### config.mk
export PLATFORM = ihp-sg13g2
export DESIGN_NAME = lsu_mem_port
export DESIGN_NICKNAME = d
export VERILOG_FILES = /design/src/rtl/lsu_mem_port.sv
export SDC_FILE = /design/constraint.sdc
export NUM_CORES = 1
export LEC_CHECK = 0
export BUFFER_PORTS_ARGS = -buffer_cell sg13g2_buf_2
export CAP_MARGIN = 20
export CORE_MARGIN = 24
export CORE_UTILIZATION = 40
export DETAILED_ROUTE_END_ITERATION = 8
export SLEW_MARGIN = 0
export SYNTH_ARGS = -nofsm -noshare
export SYNTH_HDL_FRONTEND = slang
export SYNTH_SLANG_ARGS = --single-unit
export TNS_END_PERCENT = 20
### constraint.sdc
create_clock -name clk -period 1.7 [get_ports clk]
set_clock_uncertainty 0.2 [all_clocks]
set_input_delay 0.17 -clock clk [delete_from_list [all_inputs] [get_ports clk]]
set_output_delay 0.17 -clock clk [all_outputs]
set_load 0.02 [all_outputs]
### src/rtl/lsu_mem_port.sv
// lsu_mem_port
// Load/store access unit between the core memory stage and a word-wide RAM.
// Converts RISC-V LB/LH/LW/LBU/LHU/SB/SH/SW requests into word-aligned RAM
// accesses. Sub-word stores perform a read-modify-write because the RAM
// always writes a full word while mem_write is high.
//
// Ports:
//   clk, rst_n          clock (rising edge), asynchronous active-low reset
//   req_valid/req_ready request handshake (accept when both high in IDLE)
//   req_we, req_funct3  store/load select and RISC-V access size/sign
//   req_addr, req_wdata byte address and right-justified store data
//   rsp_valid           one-cycle response pulse, no backpressure
//   rsp_rdata, rsp_err  load result / error flag, zero outside rsp_valid
//   mem_addr, mem_wdata registered word address and merged write word
//   mem_read, mem_write strobes decoded from registered state
//   mem_rdata           combinational RAM read data for mem_addr
module lsu_mem_port #(
    parameter bit CHECK_ALIGN = 1'b1
) (
    input  logic        clk,
    input  logic        rst_n,
    input  logic        req_valid,
    output logic        req_ready,
    input  logic        req_we,
    input  logic [2:0]  req_funct3,
    input  logic [31:0] req_addr,
    input  logic [31:0] req_wdata,
    output logic        rsp_valid,
    output logic [31:0] rsp_rdata,
    output logic        rsp_err,
    output logic [31:0] mem_addr,
    output logic [31:0] mem_wdata,
    output logic        mem_read,
    output logic        mem_write,
    input  logic [31:0] mem_rdata
);

    typedef enum logic [2:0] {
        S_IDLE,
        S_RD,
        S_WR,
        S_RESP,
        S_ERR
    } state_t;

    state_t      state_q;
    logic        req_ready_q;
    logic        we_q;
    logic [2:0]  funct3_q;
    logic [1:0]  off_q;
    logic [31:0] wdata_q;
    logic [31:0] mem_addr_q;
    logic [31:0] mem_wdata_q;
    logic [31:0] rsp_rdata_q;

    // Request decode, only meaningful on the accept edge.
    logic        accept;
    logic        illegal;
    logic        misalign;
    logic [1:0]  off_d;

    always_comb begin
        accept   = (state_q == S_IDLE) && req_valid && req_ready_q;
        illegal  = req_we ? (req_funct3 > 3'd2)
                          : ((req_funct3 == 3'd3) || (req_funct3 >= 3'd6));
        misalign = CHECK_ALIGN &&
                   (((req_funct3[1:0] == 2'd1) && req_addr[0]) ||
                    ((req_funct3[1:0] == 2'd2) && (req_addr[1:0] != 2'b00)));
        // With alignment checking off, the offset is forced to the natural
        // alignment of the access so lane selection stays within the word.
        case (req_funct3[1:0])
            2'd1:    off_d = {req_addr[1], 1'b0};
            2'd2:    off_d = 2'b00;
            default: off_d = req_addr[1:0];
        endcase
    end

    function automatic logic [31:0] load_extract(input logic [2:0]  f3,
                                                 input logic [1:0]  off,
                                                 input logic [31:0] word);
        logic [31:0] shifted;
        logic [7:0]  b;
        logic [15:0] h;
        shifted = word >> {off, 3'b000};
        b = shifted[7:0];
        h = off[1] ? word[31:16] : word[15:0];
        case (f3)
            3'd0:    load_extract = {{24{b[7]}}, b};
            3'd1:    load_extract = {{16{h[15]}}, h};
            3'd4:    load_extract = {24'd0, b};
            3'd5:    load_extract = {16'd0, h};
            default: load_extract = word;
        endcase
    endfunction

    function automatic logic [31:0] store_merge(input logic [2:0]  f3,
                                                input logic [1:0]  off,
                                                input logic [31:0] word,
                                                input logic [31:0] wd);
        logic [31:0] merged;
        merged = word;
        case (f3[1:0])
            2'd0: begin
                case (off)
                    2'd0:    merged[7:0]   = wd[7:0];
                    2'd1:    merged[15:8]  = wd[7:0];
                    2'd2:    merged[23:16] = wd[7:0];
                    default: merged[31:24] = wd[7:0];
                endcase
            end
            2'd1: begin
                if (off[1]) merged[31:16] = wd[15:0];
                else        merged[15:0]  = wd[15:0];
            end
            default: merged = wd;
        endcase
        return merged;
    endfunction

    always_ff @(posedge clk or negedge rst_n) begin
        if (!rst_n) begin
            state_q     <= S_IDLE;
            req_ready_q <= 1'b0;
            we_q        <= 1'b0;
            funct3_q    <= 3'd0;
            off_q       <= 2'd0;
            wdata_q     <= 32'd0;
            mem_addr_q  <= 32'd0;
            mem_wdata_q <= 32'd0;
            rsp_rdata_q <= 32'd0;
        end else begin
            case (state_q)
                S_IDLE: begin
                    // First edge after reset release raises ready.
                    req_ready_q <= 1'b1;
                    if (accept) begin
                        req_ready_q <= 1'b0;
                        we_q        <= req_we;
                        funct3_q    <= req_funct3;
                        off_q       <= off_d;
                        wdata_q     <= req_wdata;
                        mem_addr_q  <= {req_addr[31:2], 2'b00};
                        if (illegal || misalign) begin
                            state_q <= S_ERR;
                        end else if (req_we && (req_funct3 == 3'd2)) begin
                            // Full word store needs no read.
                            mem_wdata_q <= req_wdata;
                            state_q     <= S_WR;
                        end else begin
                            state_q <= S_RD;
                        end
                    end
                end
                S_RD: begin
                    if (we_q) begin
                        mem_wdata_q <= store_merge(funct3_q, off_q, mem_rdata, wdata_q);
                        state_q     <= S_WR;
                    end else begin
                        rsp_rdata_q <= load_extract(funct3_q, off_q, mem_rdata);
                        state_q     <= S_RESP;
                    end
                end
                S_WR: begin
                    state_q <= S_RESP;
                end
                S_RESP: begin
                    rsp_rdata_q <= 32'd0;
                    req_ready_q <= 1'b1;
                    state_q     <= S_IDLE;
                end
                S_ERR: begin
                    req_ready_q <= 1'b1;
                    state_q     <= S_IDLE;
                end
                default: begin
                    state_q <= S_IDLE;
                end
            endcase
        end
    end

    assign req_ready = req_ready_q;
    assign rsp_valid = (state_q == S_RESP) || (state_q == S_ERR);
    assign rsp_err   = (state_q == S_ERR);
    assign rsp_rdata = rsp_rdata_q;
    assign mem_addr  = mem_addr_q;
    assign mem_wdata = mem_wdata_q;
    assign mem_read  = (state_q == S_RD);
    assign mem_write = (state_q == S_WR);

endmodule

==> results of run 1 <==
-- cells by family after synthesis --
| logic type | after synthesis |
|---|---|
| AOI/OAI and AO/OA | 221 |
| buffers and inverters | 85 |
| DFF | 136 |
| muxes | 91 |
| other | 1 |
| and+or+nand+nor | 133 |
-- cells in the final DEF (no fill, tap or decap), drive strengths merged --
| cell | synthesis | layout |
|---|---|---|
| nor3 | 5 | 5 |
| inv | 25 | 33 |
| dfrbpq | 136 | 136 |
| and3 | 1 | 1 |
| a21oi | 45 | 45 |
| tielo | 1 | 2 |
| a221oi | 37 | 37 |
| and2 | 5 | 5 |
| nor2b | 16 | 16 |
| nand2b | 9 | 9 |
| or2 | 2 | 2 |
| nand3 | 4 | 4 |
| dlygate4sd3 | 0 | 103 |
| buf | 60 | 353 |
| mux2 | 91 | 91 |
| a22oi | 20 | 20 |
| o21ai | 63 | 63 |
| nand4 | 1 | 1 |
| nand2 | 75 | 75 |
| nor4 | 6 | 6 |
| nor2 | 8 | 8 |
| or3 | 1 | 1 |
| a21o | 56 | 56 |
-- per-stage QoR --
| step | setup TNS (ns) | power [mW] | hold WS, ns | util (%) |
|---|---|---|---|---|
| 2_1_floorplan | 0 | 10.7 | 0.0632 | - |
| 3_3_place_gp | 0 | 12.2 | 0.0716 | 46.1 |
| 3_5_place_dp | 0 | 12.3 | 0.0753 | 46.1 |
| 4_1_cts | 0 | 16.4 | 0.0830 | 56.1 |
| 5_1_grt | -0.0171 | 17.2 | 0.0972 | 56.2 |
| 6_report | 0 | 16.5 | 0.0789 | 56.2 |
-- worst min-delay path, cell delays in order (launching register included) --
cell      delay (ns)
dfrbpq_1        0.17
nand2_1         0.04
o21ai_1         0.04
-- final cells by class --
type / count / area [sq um] / share of cell area [%]
Clock buffer: 49 / 1500 / 8.28
Clock inverter: 8 / 43.5 / 0.240
Inverter: 25 / 152 / 0.839
Multi-Input combinational cell: 445 / 5430 / 29.9
Sequential cell: 136 / 6660 / 36.7
Tie cell: 2 / 14.5 / 0.0799
Timing Repair Buffer: 407 / 4360 / 24.0
-- state kept, by name (all words and copies together), names as in the netlist --
register	count
wdata_q	32
state_q	3
req_ready	1
funct3_q	3
rsp_rdata	32
mem_addr	30
mem_wdata	32
we_q	1
off_q	2
-- what timing repair did --
action	in CTS	in global routing
setup endpoints to repair	0	3
resized for setup	0	5
hold endpoints to repair	138	0
hold buffers	103	0
-- layer usage --
metal,routed length (um),up-vias,GRT usage [%],part of all wire [%]
Metal1,-,3311,-,-
Metal4,1150,0,0.343,3.1
Metal5,0,-,0,0
Metal3,16000,169,14.1,44
Metal2,19700,3122,22.8,53
-- worst max-delay path by stage --
| stage | startpoint | to | depth (start not counted) |
|---|---|---|---|
| CTS | funct3_q[0] | rsp_rdata[5] | 7 |
| finish | funct3_q[0] | rsp_rdata[5] | 7 |
| global placement | req_funct3[0] | mem_wdata[12] | 8 |
| global route | funct3_q[0] | rsp_rdata[5] | 7 |
| floorplan | funct3_q[0] | mem_wdata[5] | 9 |
| detailed placement | req_funct3[0] | mem_wdata[12] | 8 |
-- where the power goes --
part	total, mW	internal [mW]	switching (mW)
Clock	4.00	2.80	1.20
Sequential	7.10	6.39	0.714
Combinational	5.35	2.43	2.92
==> impl_results.md, run 1 <==
* Die Height at approximately 230 um
* Status: finished, violations left
* Placed insts at between 900 and 1,000
* Critical setup path kind: reg2reg
* Vias in the first global route at 6,848
* CTS H-Tree Depth at 5
* Routed vias at approximately 6,600
* Worst Tran Pin Value at 0.377 ns
* Post-synth top area cell: dfrbpq_1
* Clock slew at reported path FFs at 0.03 ns
* Global-route wire length before repair at 52,900 um
* Placement Setup Slack at roughly 0.12 ns
* Critical path fanouts, max at 8
* Mapped Cells at 667
* CTS Root Buffer Type: buf_8
* Simple-gate share of the synthesized area at under 10%
* Finished Layout Cells at 1,072
* Flop-to-flop setup slack at around 0.065 ns
* Critical R2R Launch: funct3_q[0]
* Share of the synthesized area in the top cell type at roughly 50%
* RSZ-0062 raised after global routing: yes
* TritonCTS clock tree: done
* Ys flop type: dfrbpq_1
* Post-route setup slack at between 0.06 and 0.07 ns
* Total GRT Usage at under 10%
* Crit path DAT at between 1.5 and 2 ns
* Final Instance Area at 18,200 sq um
* Slowest-stage cell, CP: dlygate4sd3_1
* Top delay family on crit path: buffers and inverters
* Xor/xnor share of the synthesized area at 0%
* Pin count of the biggest net entering global routing at 17
* # fillers at ~1,700
* Yosys cell types at 35
* #FFs+latches synth at approximately 140
* I/O pin cnt at 204
* Hold EP: rsp_rdata[31]
* Mux cell area share after synthesis at between 10% and 20%
* Cell Chain, Critical Path: nor2b_2 > o21ai_1 > buf_2 > nand2b_1 > nand2b_1 > o21ai_1 > dlygate4sd3_1
* # diodes at 0
* Starting density of the core at 41.0%
* Worst Path Required at 1.75 ns
* Fin crit share at between 90% and 100%
* FF-to-FF path depth at 7
* Power per cell area at 906 nW/um^2
* Cell Area, Placed at 14,900 sq um
* Initial antenna violation count at 0
* PortBufs at between 200 and 250
* Area fraction in compound gates after synthesis at 19.5%
* Via density at a little over 6
* Fmax at between 600 and 700 MHz
* Clock Sinks at roughly 140
* Syn Area/Cell at ~20 sq um
* Clk buf depth at 3
* Post-synthesis sequential area ratio at roughly half
* Die X at about 230 um
* Proportion of layout cells with a drive suffix above 1 at between 30% and 40%
* Hold Vio Cnt, Final at 0
* Slew Limit Headroom at roughly 85%
* Minimum clock period at 1.63 ns
* Area growth from synthesis to final layout at 37.0%
* DRC viols at 0
* Combinational family with the most area after synthesis: compound AO/OA/AOI/OAI gates
* Failing checks: max-fanout violations
* Hold Crit Class: reg2reg
* WL/cell at 34.4 um
* Hold wc startpoint: rsp_rdata[31]
* Antenna-violating nets left at 0
* Core area at between 30,000 and 40,000 sq um
* Number of iterations in the first detailed-routing pass at 4
* Critical R2R Capture: rsp_rdata[5]
* GR Overflow Total at 0
* Die ar. at 52,900 sq um
* Critical Path Sink Type: flip-flop
* Ys Warns at 1
* Mapped Area at 13,300 sq um
* Max cap viols at 0
* Initial drt markers at between 300 and 400
* Cell Rows at 47
* Bufs and invs on worst path at 2
* Final max-slew violation count at 0
* Max-fanout violation count at 1
* Most common cell in the netlist: dfrbpq_1
* Nets at about 1,200
* Top cells by count, synth: dfrbpq_1 (136), mux2_1 (91), nand2_1 (64)
* CTS buffer count at 49
* Worst Setup Start Kind: flip-flop
* Cells on Worst Hold Path at 2
* Final setup viols at 0
* Total Routed Length at roughly 37,000 um
* Synth area leaders: dfrbpq_1 (50%), mux2_1 (12%), a21o_1 (5.4%), o21ai_1 (4.3%), a221oi_1 (4.1%)
* GP Congestion at 0.555
* Postcts setup bufs at 0
* Clk Latency, worst-skew pair at 0.37 ns
* Tap Count at 0
* Max incr delay on CP at 0.38 ns
* Static leakage power at around 1000 nW
* Max VDD drop at 10.6 mV
* HPWL Detailed at 28,000 um
Note: power is estimated with default switching activity, not from simulation.
==> run 2: changes to the inputs <==
RECOVER_POWER = 25   (was default)
==> run 2 against run 1 <==
  * The flow still finishes with violations (max-fanout violations)
  * Global-route usage stayed put
  * Combinational power is 2% lower
  * Fmax is 0.51% lower
  * First-iteration DRC count is 14% lower
  * Design area is 0.50% lower
  * Clock power hardly changed
  * Critical path depth stayed put
  * Hold slack worse by 0.0024 ns
  * Via count hardly changed
  * Worst setup slack worse by 0.0084 ns
  * Die area stayed put
  * Clock-buffer cell count stayed put
  * Critical path type unchanged
  * Largest power group unchanged
==> impl_results.md, run 2 (synthesized netlist as in run 1, its figures left out) <==
* Tot Pwr at roughly 16 mW
* GP Congestion at between 0.5 and 0.6
* Number of iterations in the first detailed-routing pass at 4
* Vias in the first global route at 6,848
* Max incr delay on CP at about 0.38 ns
* Comb pwr share at ~32%
* WL/cell at 34.2 um
* Routed vias at about 6,600
* Post-route setup slack at about 0.057 ns
* Global-route wire length before repair at ~53,000 um
* Metal4 wire length at 1150 um
* CTS H-Tree Depth at 5
* Slew Limit Headroom at a little over four fifths
* Final Instance Area at around 18,000 sq um
* Hold Crit Class: reg2reg
* Die Height at between 200 and 250 um
* GR Overflow Total at 0
* Fin util at between 50% and 60%
* Initial antenna violation count at 0
* Internal Pwr Total at around 12 mW
* # diodes at 0
* Worst Setup Start Kind: flip-flop
* Total GRT Usage at roughly 9.1%
* Cells on Worst Hold Path at 2
* Cell Rows at 47
* I/O pin cnt at approximately 200
* Power per cell area at roughly 900 nW/um^2
* Clk buf depth at 3
* Starting density of the core at approximately two fifths
* Area growth from synthesis to final layout at 36.3%
* Via density at ~6.2
* Critical Path Sink Type: flip-flop
* Slowest-stage cell, CP: dlygate4sd3_1
* Initial drt markers at about 330
* HPWL Detailed at between 20,000 and 30,000 um
* Max VDD drop at between 10 and 15 mV
* Fin crit share at 96.7%
* Clock Sinks at roughly 140
* Cell Area, Placed at roughly 15,000 sq um
* Nets at 1,169
* Crit path DAT at approximately 1.7 ns
* Most frequent cells in the layout: buf_2 (166), dfrbpq_1 (135), buf_1 (130)
* Failing checks: max-fanout violations
* Clock slew at reported path FFs at around 0.03 ns
* Hold Vio Cnt, Final at 0
* Status: finished, violations left
* Psw at approximately 4.8 mW
* Proportion of layout cells with a drive suffix above 1 at between 20% and 30%
* Antenna-violating nets left at 0
* Core area at between 30,000 and 40,000 sq um
* Max cap viols at 0
* Worst Path Required at around 1.8 ns
* Worst Tran Pin Value at between 0.3 and 0.4 ns
* Metal3 wire len at approximately 16,000 um
* RSZ-0062 raised after global routing: yes
* Fmax at 609 MHz
* Cell Chain, Critical Path: nor2b_2 > o21ai_1 > buf_2 > nand2b_1 > nand2b_1 > o21ai_1 > dlygate4sd3_1
* Placement Setup Slack at 0.123 ns
* Critical setup path kind: reg2reg
* Commonest non-fill, non-tap cell in the layout: buf_2
* Minimum clock period at 1.64 ns
* FF-to-FF path depth at 7
* Part of the power in the clock network at 24.5%
* Sw Share at about 29%
* Total Routed Length at roughly 37,000 um
* WL Metal2 at 19,500 um
* DRC viols at 0
* CTS buffer count at between 40 and 50
* Die X at roughly 230 um
* TritonCTS clock tree: done
* Clk Latency, worst-skew pair at 0.37 ns
* PortBufs at 201
* CTS Root Buffer Type: buf_8
* Final setup viols at 0
* Pin count of the biggest net entering global routing at 17
* Tap Count at 0
* Part of the power in registers at between 40% and 50%
* Max-fanout violation count at 1
* Final max-slew violation count at 0
* Die ar. at approximately 53,000 sq um
* Critical path fanouts, max at 8
* Static leakage power at 1040 nW
-- run 2: cell types whose count changed in the layout (fill, tap and decap cells not counted) --
cell,before,now
buf_2,216,166
buf_1,80,130
-- run 2: cell type report --
class / instances / area (sq um)
multi-input cells: 445 / 5430
clock buffers: 49 / 1500
inverters: 25 / 152
repair buffers: 407 / 4270
tie cells: 2 / 14.5
fillers: 1736 / 14300
clock inverters: 8 / 43.5
flip-flops and latches: 136 / 6660
-- run 2: path summary, 6_finish.rpt --
path	end	startpoint	slack (ns)
max	rsp_rdata[5]	off_q[0]	0.06
min	rsp_rdata[31]	rsp_rdata[31]	0.08
max reg2reg	rsp_rdata[5]	off_q[0]	0.06
min reg2reg	rsp_rdata[31]	rsp_rdata[31]	0.08
max in group asynchronous	rsp_rdata[27]	rst_n	0.38
min in group asynchronous	mem_addr[19]	rst_n	0.47
-- run 2: what timing repair did --
action / CTS / global route
setup buffers: 0 / 0
hold buffers: 103 / 0
resized for setup: 0 / 5
setup endpoints to repair: 0 / 3
endpoints found under the hold margin: 138 / 0
-- run 2: power by group through the flow --
stage	sequential, mW	combinational (mW)	clock, mW
final	7.10	5.25	4.00
after global routing	7.21	5.71	4.18
after CTS	7.09	5.36	4.00
after detailed placement	7.10	5.17	0
after global placement	7.09	5.11	0
after floorplan	7.40	3.30	0
-- run 2: metrics by stage --
stage / hold slack, ns / cells / setup TNS [ns]
2_1_floorplan: 0.0632 / 668 / 0
3_3_place_gp: 0.0716 / 912 / 0
3_5_place_dp: 0.0753 / 912 / 0
4_1_cts: 0.0830 / 1072 / 0
5_1_grt: 0.0948 / 1072 / -0.0171
6_report: 0.0765 / 1072 / 0
-- run 2: metal layers --
| metal | GRT usage (%) | part of all wire [%] | vias to the layer above |
|---|---|---|---|
| Metal5 | 0 | 0 | - |
| Metal4 | 0.343 | 3.1 | 0 |
| Metal2 | 22.8 | 53 | 3098 |
| Metal3 | 14.1 | 44 | 188 |
| Metal1 | - | - | 3314 |
-- run 2: critical path, delay by kind of cell, from the launching register on --
| family | cells | cell delay, ns |
|---|---|---|
| simple gates | 3 | 0.25 |
| compound gates | 2 | 0.26 |
| buf+inv | 2 | 0.58 |
| flops | 1 | 0.24 |
==> run 3: changes to the inputs <==
GPL_TIMING_DRIVEN = 0   (was default)
clock period = 1.9 ns   (was 1.7 ns; I/O delays follow)
==> run 3 against run 2 <==
  * The flow still finishes with violations (max-fanout violations)
  * Global-route usage up 0.68 points
  * Wire length is 6.9% higher
  * Clock-buffer cell count did not move
  * Critical path depth stayed put
  * Sequential share of layout area down 1.5 points
  * Largest power group unchanged
==> impl_results.md, run 3 (synthesized netlist as in run 1, its figures left out) <==
* Fmax at between 500 and 600 MHz
* # diodes at 0
* Minimum clock period at between 1.5 and 2 ns
* HPWL Detailed at around 30,000 um
* Routed vias at 6,811
* Metal4 wire length at between 1500 and 2000 um
* Top delay family on crit path: buffers and inverters
* Sw Share at ~29%
* Cell Chain, Critical Path: buf_4 > buf_1 > buf_1 > buf_1 > a22oi_1 > a221oi_1 > a21o_1
* Critical path fanouts, max at 8
* GR Overflow Total at 0
* Crit path DAT at 1.87 ns
* RSZ-0062 raised after global routing: no
* Bufs and invs on worst path at 4
* Max VDD drop at just over 20 mV
* Power per cell area at around 820 nW/um^2
* Number of iterations in the first detailed-routing pass at 4
* Initial antenna violation count at 0
* Final hold slack at roughly 0.083 ns
* Clock slew at reported path FFs at 0.02 ns
* Starting density of the core at 41.0%
* Top cell by count, worst path: buf_1
* Die ar. at between 50,000 and 60,000 sq um
* Nets at about 1,200
* Failing checks: max-fanout violations
* Global-route wire length before repair at between 50,000 and 60,000 um
* Fin crit share at about 96%
* Clk Latency, worst-skew pair at about 0.38 ns
* Hold Vio Cnt, Final at 0
* Static leakage power at a little over 1000 nW
* Die Height at 230 um
* Worst Tran Pin Value at between 0.2 and 0.3 ns
* Part of the power in registers at ~41%
* Hold Crit Class: reg2reg
* Part of the power in the clock network at between 20% and 30%
* Clk buf depth at 3
* Slew Limit Headroom at 88.9%
* Commonest non-fill, non-tap cell in the layout: buf_2
* DRC viols at 0
* Vias in the first global route at between 7,000 and 8,000
* PortBufs at ~200
* Total GRT Usage at approximately 10%
* Cell Rows at 47
* Pin count of the biggest net entering global routing at 17
* Most frequent cells in the layout: buf_2 (222), dfrbpq_1 (136), dlygate4sd3_1 (101)
* Top sig layer: Metal5
* CTS Root Buffer Type: buf_8
* Comb pwr share at ~36%
* I/O pin cnt at a little over 200
* Max incr delay on CP at roughly 0.27 ns
* TritonCTS clock tree: done
* Die X at roughly 230 um
* Metal3 wire len at between 15,000 and 20,000 um
* Worst Path Required at ~2.0 ns
* Via density at approximately 6.2
* Psw at 4.52 mW
* Final max-slew violation count at 0
* WL Metal2 at between 20,000 and 25,000 um
* Initial drt markers at 441
* Critical Path Sink Type: flip-flop
* GP Congestion at 0.549
* CTS buffer count at a little under 50
* Max-fanout violation count at 1
* Area growth from synthesis to final layout at 42.1%
* WL/cell at around 36 um
* Tot Pwr at between 15 and 20 mW
* Proportion of layout cells with a drive suffix above 1 at between 30% and 40%
* Critical setup path kind: reg2reg
* Status: finished, violations left
* Tap Count at 0
* CTS H-Tree Depth at 5
* Core area at roughly 32,000 sq um
* Internal Pwr Total at approximately 11 mW
* Antenna-violating nets left at 0
* Total Routed Length at about 39,000 um
* # fillers at roughly 1,600
* Worst Setup Start Kind: flip-flop
* Clock Sinks at between 100 and 150
* Fin util at about three fifths
* Slowest-stage cell, CP: a221oi_1
* Max cap viols at 0
* Final setup viols at 0
## run 3: cell types whose count changed in the layout (fill, tap and decap cells not counted), sizes merged
| cell | delta |
|---|---|
| buf | +26 |
| dlygate4sd3 | -2 |
## run 3: final timing paths
kind	start	cells after the start	to	slack, ns
setup reg to reg	funct3_q[1]	7	mem_wdata[24]	0.08
setup / recovery	funct3_q[1]	7	mem_wdata[24]	0.08
hold / removal	rsp_rdata[25]	2	rsp_rdata[25]	0.08
min in group asynchronous	rst_n	3	wdata_q[5]	0.19
hold reg to reg	rsp_rdata[25]	2	rsp_rdata[25]	0.08
max in group asynchronous	rst_n	6	mem_wdata[14]	0.57
## run 3: through the flow
stage          setup WS (ns)  TNS [ns]  area [sq um]  instances
2_1_floorplan          0.514         0         13300        668
3_3_place_gp          -0.468    -55.47         15100        869
3_5_place_dp          -0.309     -7.22         15600        937
4_1_cts               0.0266         0         18800       1096
5_1_grt             0.000315         0         18800       1096
6_report              0.0765         0         18800       1096
## run 3: cell type report
class	instances	area [sq um]	area share (%)
tie cells	2	14.5	0.0770
flip-flops and latches	136	6660	35.4
inverters	25	152	0.809
repair buffers	371	4030	21.4
plain buffers	60	1020	5.42
multi-input cells	445	5410	28.7
clock inverters	8	43.5	0.231
clock buffers	49	1500	7.98
## run 3: power by group through the flow
stage	registers [mW]	logic [mW]	clock network [mW]
2_1_floorplan	6.62	2.95	0
3_3_place_gp	6.29	5.03	0
3_5_place_dp	6.29	5.27	0
4_1_cts	6.28	5.44	3.58
5_1_grt	6.39	5.88	3.76
6_report	6.29	5.48	3.60
## run 3: per-layer routing
layer   vias to the layer above  track usage [%]
Metal1                     3356                -
Metal2                     3254             23.8
Metal3                      197             15.6
Metal4                        4            0.409
Metal5                        -                0
## run 3: what timing repair did
| item | CTS | global route |
|---|---|---|
| hold buffers | 101 | 0 |
| setup endpoints to repair | 50 | 18 |
| setup buffers | 1 | 0 |
| endpoints found under the hold margin | 133 | 0 |
| gates cloned | 0 | 0 |
| gates resized for setup | 7 | 6 |
| pin swaps | 1 | 2 |
## run 3: worst min-delay path, stage by stage (launching register included)
cell	delay [ns]
dfrbpq_1	0.17
nand2_1	0.04
o21ai_1	0.04
